==> src/rtl/instruction_fetch_unit.sv <==
// Instruction fetch: owns the PC, reads one big-endian word per cycle and queues {PC, instruction} for decode.
// Optional build macro FETCH_ZERO_HALT_EN: stop fetching on an all-zero word until redirect or reset.
module instruction_fetch_unit #(
  parameter int          DEPTH     = 4,
  parameter logic [31:0] RESET_PC  = 32'h0000_0000,
  parameter int          MEM_BYTES = 128
) (
  input  logic        clk,
  input  logic        rst,
  output logic [31:0] Instruction_Address,
  input  logic [31:0] Instruction,
  input  logic        Redirect_Valid,
  input  logic [31:0] Redirect_Target,
  output logic        Fetch_Valid,
  input  logic        Fetch_Ready,
  output logic [31:0] Fetch_Instruction,
  output logic [31:0] Fetch_PC,
  output logic        Halted
);

  localparam int          PTR_W     = $clog2(DEPTH);
  localparam int          CNT_W     = PTR_W + 1;
  localparam logic [31:0] ADDR_MASK = 32'(MEM_BYTES - 1);

  // Handshake: decode takes the head on a cycle where Fetch_Valid && Fetch_Ready;
  // Fetch_Valid never depends on Fetch_Ready, and the head holds until taken.

  logic [31:0]      pc_q, pc_d;
  logic [PTR_W-1:0] rd_ptr_q, rd_ptr_d;
  logic [PTR_W-1:0] wr_ptr_q, wr_ptr_d;
  logic [CNT_W-1:0] count_q, count_d;
  logic [63:0]      mem_q [DEPTH];
  logic [63:0]      mem_d [DEPTH];

  logic halted;
  logic zero_word;
  logic pop;
  logic push_slot;
  logic push;

  assign Instruction_Address = pc_q;
  assign Fetch_Valid         = (count_q != '0);
  assign Fetch_PC            = mem_q[rd_ptr_q][63:32];
  assign Fetch_Instruction   = mem_q[rd_ptr_q][31:0];

  assign pop       = Fetch_Valid && Fetch_Ready;
  // A full queue still accepts a word when the head leaves in the same cycle.
  assign push_slot = !Redirect_Valid && !halted && ((count_q < CNT_W'(DEPTH)) || pop);
  assign push      = push_slot && !zero_word;

  always_comb begin
    pc_d     = pc_q;
    rd_ptr_d = rd_ptr_q;
    wr_ptr_d = wr_ptr_q;
    count_d  = count_q;
    mem_d    = mem_q;
    if (Redirect_Valid) begin
      pc_d     = {Redirect_Target[31:2], 2'b00} & ADDR_MASK;
      rd_ptr_d = '0;
      wr_ptr_d = '0;
      count_d  = '0;
    end else begin
      if (push) begin
        mem_d[wr_ptr_q] = {pc_q, Instruction};
        wr_ptr_d        = wr_ptr_q + PTR_W'(1);
        pc_d            = (pc_q + 32'd4) & ADDR_MASK;
      end
      if (pop) begin
        rd_ptr_d = rd_ptr_q + PTR_W'(1);
      end
      count_d = count_q + CNT_W'(push) - CNT_W'(pop);
    end
  end

  always_ff @(posedge clk) begin
    if (rst) begin
      pc_q     <= RESET_PC & ADDR_MASK;
      rd_ptr_q <= '0;
      wr_ptr_q <= '0;
      count_q  <= '0;
      for (int i = 0; i < DEPTH; i++) begin
        mem_q[i] <= '0;
      end
    end else begin
      pc_q     <= pc_d;
      rd_ptr_q <= rd_ptr_d;
      wr_ptr_q <= wr_ptr_d;
      count_q  <= count_d;
      mem_q    <= mem_d;
    end
  end

`ifdef FETCH_ZERO_HALT_EN
  logic halted_q, halted_d;

  assign zero_word = (Instruction == 32'h0);
  assign halted    = halted_q;
  assign Halted    = halted_q;

  // The zero word is never queued; the PC stays on it so a debugger sees where fetch stopped.
  always_comb begin
    halted_d = halted_q;
    if (Redirect_Valid) begin
      halted_d = 1'b0;
    end else if (push_slot && zero_word) begin
      halted_d = 1'b1;
    end
  end

  always_ff @(posedge clk) begin
    if (rst) begin
      halted_q <= 1'b0;
    end else begin
      halted_q <= halted_d;
    end
  end
`else
  assign zero_word = 1'b0;
  assign halted    = 1'b0;
  assign Halted    = 1'b0;
`endif

endmodule

==> config.mk <==
export PLATFORM = asap7
export DESIGN_NAME = instruction_fetch_unit
export DESIGN_NICKNAME = d
export VERILOG_FILES = /design/src/rtl/instruction_fetch_unit.sv
export SDC_FILE = /design/constraint.sdc
export NUM_CORES = 1
export LEC_CHECK = 0
export BUFFER_PORTS_ARGS = -buffer_cell BUFx4_ASAP7_75t_R
export CAP_MARGIN = 20
export CORE_UTILIZATION = 53
export CORNER = BC
export CTS_BUF_LIST = BUFx8_ASAP7_75t_R
export DETAILED_ROUTE_END_ITERATION = 12
export GPL_TIMING_DRIVEN = 0
export PLACE_DENSITY = 0.83
export SLEW_MARGIN = 20
export SYNTH_ARGS = -nofsm -noshare
export SYNTH_HDL_FRONTEND = slang
export SYNTH_SLANG_ARGS = --single-unit
==> constraint.sdc <==
# times in ps, capacitances in fF
create_clock -name clk -period 180 [get_ports clk]
set_input_delay 0 -clock clk [delete_from_list [all_inputs] [get_ports clk]]
set_output_delay 0 -clock clk [all_outputs]
set_load 1 [all_outputs]
==> out/results.tsv, run 1 <==
stage	metric	value	unit
run_status	status	finished, violations left	
run_status	violations	setup timing	
final_layout	final_util	63.73	%
yosys	synthSimpleGateAreaFrac	21.11	%
critical_path	end_kind	output port	
yosys	synth_area_leader_cell	DFFHQNx1	
drt	via_count	11190	
yosys	yosysWarnings	1	
sta	max_freq	4814	MHz
critical_path	cp.required	180	ps
yosys	yosys_register_bits	160	
sta	post-route-min-period	207.7	ps
sta	hold_violations	0	
yosys	synth_cells	1040	
floorplan	core	240.2	µm²
clocking	cts_num_sinks	160	
place	place_hpwl	2.500	mm
global_route	use_m2	31.11	%
clocking	cts_buffers	17	
final_layout	syn_to_final_growth	18.06	%
yosys	synth_comb_area_leader	compound AO/OA/AOI/OAI gates	
global_route	grt-ovfl-total	0	
critical_path	arrival	208	ps
clocking	htreeDepth	4	
clocking	cts_buffer_depth	2	
yosys	synth_ff_type	DFFHQNx1	
final_layout	layout-drive-gt1-share	44.23	%
sta	setup_viol	37	
sta	final.setup.worst_slack	-27.73	ps
drt	drc	0	
place	dpl_cell_area	143.6	µm²
global_route	grt_pass1_vias	10090	
sta	rsz0062_at_grt	yes	
global_route	grt_pass1_wl	5.315	mm
yosys	ys_types	31	
power_and_ir_drop	ir_drop	7.470	mV
drt	vias_per_cell	8.161	
place	pre_cts_ws	-17.44	ps
yosys	syn_avg_cell_area	0.1247	µm²
run	max-cap-violations	0	
sta	worst_pin_slew	51.91	ps
sta	clock-skew-final	3.946	ps
yosys	synth.top_cell.area_share	35.98	%
yosys	yosys-top-cells-area	DFFHQNx1 36%, OA211x2 13%, OR5x1 10%	
power_and_ir_drop	total_power	3.120	mW
yosys	synth-xor-area-share	0.2474	%
place	dp.cells	1289	
sta	setup-tns-final	-965.0	ps
global_route	grt_max_degree	17	
clocking	root_buffer	BUFx8	
final_layout	antenna_cells	0	
critical_path	start_kind	register	
sta	relSlewSlack	83.78	%
yosys	synthAdderAreaFrac	0.2586	%
drt	drtIter0Drc	318	
floorplan	die_y	17.64	µm
drt	first_pass_iters	4	
floorplan	die_area	311.2	µm²
yosys	seq_area_frac_synth	35.98	%
critical_path	path_max_fanout	10	
final_layout	multiInputGateArea	61.18	µm²
final_layout	fin_cells	1371	
yosys	synthArstFlopShare	0	%
drt	drtAntennaViolNets	0	
place	io_buffers	81	
drt	wirelength	3.544	mm
clocking	clk_latency	50	ps
global_route	top_usage_layer	M2	
final_layout	ff_latch_area	46.69	µm²
floorplan	start_util	53.99	%
clocking	cts_tree	built	
yosys	yosysMostFrequentCell	BUFx2	
floorplan	io_pins	166	
yosys	netlist_top_cells_count	163 x BUFx2, 160 x DFFHQNx1, 157 x INVx1, 150 x OA211x2, 111 x OR5x1	
sta	fin_crit_sh	115.4	%
power_and_ir_drop	powerDensity	20380	mW/mm²
place	place.gp.congestion	0.6311	
power_and_ir_drop	leakage	100.6	nW
yosys	syn-cell-area	129.7	µm²
drt	post_drt_wl_per_cell	2.585	µm
critical_path	crit_type	reg2out	
sta	hold_slack	3.365	ps
final_layout	finalNetCount	1313	
global_route	grt_use_m3	27.48	%
yosys	synth-compound-area-share	25.37	%
sta	slew_viol_final	0	
global_route	track_usage	13.69	%
floorplan	dieWidth	17.64	µm
clocking	clk_pin_slew	14	ps
final_layout	fin_area	153.1	µm²
worst_hold_path	hold_class	in2reg	
floorplan	num_rows	57	
final_layout	fill_cells	1200	
global_route	grt_use_m4	5.222	%
where the power goes:
| part | switching, mW | leakage (nW) | internal [mW] |
|---|---|---|---|
| logic | 0.294 | 70.9 | 0.344 |
| registers | 0.0389 | 26.2 | 1.42 |
| clock network | 0.520 | 3.45 | 0.505 |
registers in the layout, indices dropped and copies added, names as in the netlist:
register and flops:
Instruction_Address 5, count_q 3, mem_q 148, rd_ptr_q 2
wr_ptr_q 2
final timing paths:
path | from | to | slack, ps | cells past startpoint
worst max-delay path | rd_ptr_q[0]$_SDFFE_PP0P_ | Fetch_PC[6] | -28 | 5
worst min-delay path | Redirect_Target[3] | Instruction_Address[3]$_SDFFE_PP0P_ | 3 | 5
worst max register to register | count_q[2]$_SDFF_PP0_ | mem_q[226]$_SDFFE_PP0P_ | 2 | 7
worst min register to register | mem_q[215]$_SDFFE_PP0P_ | mem_q[215]$_SDFFE_PP0P_ | 41 | 1
cell usage in the layout (no fill, tap or decap), drive strengths merged:
cell    instances
NAND2          75
OR4             2
AND5           39
OR2             3
AO221           2
AND2            7
INV           170
FA              1
AO21           43
NOR3            2
XNOR2           2
OA31            3
NOR2            3
DFFHQN        160
OR5           111
OA21           39
AND4            3
AND3            8
OA211         150
BUF           334
NAND3           2
TIELO          55
AOI211         37
AOI21           1
OR3             3
AO32            1
MAJ             1
what timing repair did:
action / CTS / global route
gates cloned: 1 / 0
endpoints found under the hold margin: 140 / 0
gates resized for setup: 47 / 8
setup endpoints to repair: 74 / 151
pin swaps: 0 / 2
setup buffers: 3 / 3
hold buffers: 45 / 0
area by class of cell:
type / count / area share, %
timing repair buffer: 133 / 8.020
tie: 55 / 1.572
clock inverter: 13 / 0.5715
clock buffer: 19 / 2.172
buffer: 182 / 10.53
multi-input combinational: 538 / 39.97
sequential: 160 / 30.50
tap: 114 / 2.172
inverter: 157 / 4.496
critical path, cell delays in order, from the launching register on:
cell and delay, ps:
DFFHQNx2 54, BUFx3 30, NAND2x1 8, OA211x2 26, AO21x1 18, BUFx4 19
cells by family (layout without fill, tap and decap cells):
group                    Yosys count  count (layout)
buffers and inverters            341             504
XOR/XNOR                           2               2
other                              1              55
AND/OR/NAND/NOR                  258             258
flip-flops                       160             160
adder cells (fa/ha/maj)            2               2
AO/OA/AOI/OAI                    276             276
per-layer routing:
layer  share of wire (%)  routed length [µm]
M5                   4.5                 161
M6                 0.056                   2
M7                     0                   0
M4                    18                 650
M3                    47                1654
M2                    30                1076
Power figures use the tool's default switching activity.
==> run 2: changes to the inputs <==
--- a/config.mk
+++ b/config.mk
@@ -7,12 +7,14 @@
 export LEC_CHECK = 0
 export BUFFER_PORTS_ARGS = -buffer_cell BUFx4_ASAP7_75t_R
 export CAP_MARGIN = 20
-export CORE_UTILIZATION = 53
+export CELL_PAD_IN_SITES_DETAIL_PLACEMENT = 1
+export CELL_PAD_IN_SITES_GLOBAL_PLACEMENT = 1
+export CORE_UTILIZATION = 41
 export CORNER = BC
 export CTS_BUF_LIST = BUFx8_ASAP7_75t_R
 export DETAILED_ROUTE_END_ITERATION = 12
 export GPL_TIMING_DRIVEN = 0
-export PLACE_DENSITY = 0.83
+export PLACE_DENSITY = 0.82
 export SLEW_MARGIN = 20
 export SYNTH_ARGS = -nofsm -noshare
 export SYNTH_HDL_FRONTEND = slang
==> run 2 against run 1 <==
  * The run still ends with setup timing unresolved
  * Utilization down 10 points
  * Sequential cell count unchanged
  * Count of clock-buffer cells in the layout fell by 1
  * Non-clock buffer count increased by 43
  * Register-to-register slack worse by 11 ps
  * Global-route usage fell by 1.4 points
  * Critical path depth grew 2
  * Clock power is 7% higher
  * Worst hold slack got worse by 1.5 ps
  * Total power grew 4.4%
  * Largest power group unchanged
==> out/results.tsv, run 2 (synthesized netlist as in run 1, its figures left out) <==
stage	metric	value	unit	change
sta	fin_crit_sh	119.8	%	+4.4 points
clocking	root_buffer	BUFx8		
critical_path	cp.required	180	ps	about the same
critical_path	rr_startpoint	count_q[2]$_SDFF_PP0_		
sta	setup_viol	147		+300%
sta	rsz0062_at_grt	yes		
sta	hold_violations	0		unchanged
critical_path	start_kind	register		
clocking	htreeDepth	4		unchanged
power_and_ir_drop	swShare	29.40	%	+2.1 points
power_and_ir_drop	ir_drop	7.370	mV	-1.3%
sta	final.setup.worst_slack	-35.62	ps	-7.888 ps
worst_hold_path	hold_class	in2reg		
clocking	cts_buffer_depth	2		unchanged
critical_path	cp-startpoint	rd_ptr_q[0]$_SDFFE_PP0P_		
critical_path	end_kind	output port		
final_layout	final_util	53.51	%	-10 points
floorplan	dieWidth	19.78	µm	+12%
final_layout	layout-drive-gt1-share	47.35	%	+3.1 points
critical_path	crit_type	reg2out		
place	place_hpwl	2.770	mm	+11%
global_route	grt_pass1_wl	5.937	mm	+12%
power_and_ir_drop	p_clk_share	33.6	%	+0.7 points
power_and_ir_drop	switchingPower	0.9579	mW	+12%
drt	first_pass_iters	4		unchanged
floorplan	io_pins	166		unchanged
power_and_ir_drop	powerDensity	19590	mW/mm²	-3.9%
sta	clock-skew-final	4.451	ps	+0.5052 ps
clocking	cts_buffers	17		unchanged
power_and_ir_drop	leakage	121.7	nW	+21%
final_layout	antenna_cells	0		unchanged
place	dp.cells	1305		+1.2%
place	pre_cts_ws	-16.91	ps	+0.5362 ps
drt	drtIter0Drc	269		-15%
final_layout	syn_to_final_growth	28.29	%	
sta	slew_viol_final	0		unchanged
critical_path	path_max_fanout	5		-5
power_and_ir_drop	power_frac_seq	44.7	%	-2.0 points
global_route	track_usage	12.26	%	-1.4 points
place	place.gp.congestion	0.6048		-4.2%
sta	relSlewSlack	76.05	%	-7.7 points
final_layout	largest_register_ffs	148		unchanged
global_route	grt-ovfl-total	0		unchanged
drt	post_drt_wl_per_cell	3.094	µm	+20%
global_route	grt_pass1_vias	10620		+5.2%
run_status	violations	setup timing		
drt	drc	0		unchanged
global_route	grt_max_degree	17		unchanged
clocking	clk_latency	51	ps	+2 ps
run	max-cap-violations	0		unchanged
floorplan	core	310.8	µm²	+29%
floorplan	die_y	19.78	µm	+12%
clocking	cts_num_sinks	160		unchanged
worst_hold_path	hp-start	Redirect_Target[3]		
sta	max_freq	4638	MHz	-3.7%
final_layout	fin_cells	1431		+4.4%
final_layout	regMostFlops	mem_q		
sta	post-route-min-period	215.6	ps	+7.888 ps
clocking	cts_tree	built		
final_layout	finalNetCount	1357		+3.4%
place	io_buffers	81		unchanged
critical_path	arrival	216	ps	+8 ps
drt	via_count	12100		+8.2%
final_layout	final_common_cell	BUFx2		
power_and_ir_drop	comb_power_share	21.7	%	+1.3 points
floorplan	die_area	391.4	µm²	+26%
sta	worst_pin_slew	76.63	ps	+24.72 ps
final_layout	mostFrequentLayoutCells	173 x BUFx2, 159 x DFFHQNx1, 157 x INVx1		
drt	vias_per_cell	8.456		+3.6%
floorplan	num_rows	65		+14%
drt	wirelength	4.427	mm	+25%
drt	drtAntennaViolNets	0		unchanged
clocking	clk_pin_slew	17	ps	+3 ps
run_status	status	finished, violations left		
floorplan	start_util	41.71	%	-12 points
power_and_ir_drop	intPower	2.300	mW	+1.5%
## run 2: cell type report
type	instances	area (µm²)
clock inverters	14	1.531
flip-flops and latches	160	46.67
fillers	2106	144.5
repair buffers	176	19.49
tie cells	55	2.406
well taps	130	3.791
inverters	157	6.867
clock buffers	18	3.149
multi-input cells	539	62.14
plain buffers	182	20.30
## run 2: repair_timing
action                                  CTS  global route
gates resized for setup                  98           142
endpoints found under the setup margin  158           170
pin swaps                                 3            60
hold buffers                             45             0
setup buffers                             6            15
endpoints found under the hold margin   139             0
gates cloned                              6            24
## run 2: worst paths after layout
| kind | slack (ps) | cells after the start | end |
|---|---|---|---|
| setup / recovery | -36 | 7 | Fetch_Instruction[24] |
| hold / removal | 2 | 5 | Instruction_Address[3]$_SDFFE_PP0P_ |
| setup reg to reg | -10 | 7 | mem_q[216]$_SDFFE_PP0P_ |
| hold reg to reg | 41 | 1 | mem_q[222]$_SDFFE_PP0P_ |
## run 2: per-layer routing
metal / part of all wire [%] / routed length (µm) / track usage [%] / up-vias
M5: 4.3 / 192 / 2.864 / 2
M1: - / - / - / 4177
M6: 0.045 / 2 / 0 / 2
M3: 49 / 2164 / 25.66 / 1124
M7: 0.11 / 5 / 0 / -
M4: 13 / 567 / 2.692 / 197
M2: 34 / 1493 / 28.08 / 6599
## run 2: power by group through the flow
stage               registers [mW]  clock network (mW)  logic [mW]
floorplan                     1.49                   0       0.428
global placement              1.50                   0       0.599
detailed placement            1.50                   0       0.603
CTS                           1.46                1.09       0.657
global route                  1.46                1.12       0.730
finish                        1.45                1.10       0.708
## run 2: worst max-delay path, cell delays in order, from the launching register on
cell and delay, ps:
DFFHQNx2 52, BUFx6f 20, BUFx12f 16, BUFx12f 16, NAND2x2 8, OA21x2 17
AO21x1 16, BUFx4f 13
## run 2: through the flow
stage                     hold WS [ps]  instance area [µm²]  total power [mW]  setup TNS [ps]
after global placement           23.57                144.1             2.096          -611.8
final                            1.893                166.3             3.258           -1536
after floorplan                  14.22                132.0             1.922               0
after global routing             1.584                166.3             3.310           -2066
after CTS                        1.141                156.7             3.198           -1053
after detailed placement         24.55                144.1             2.102          -673.6
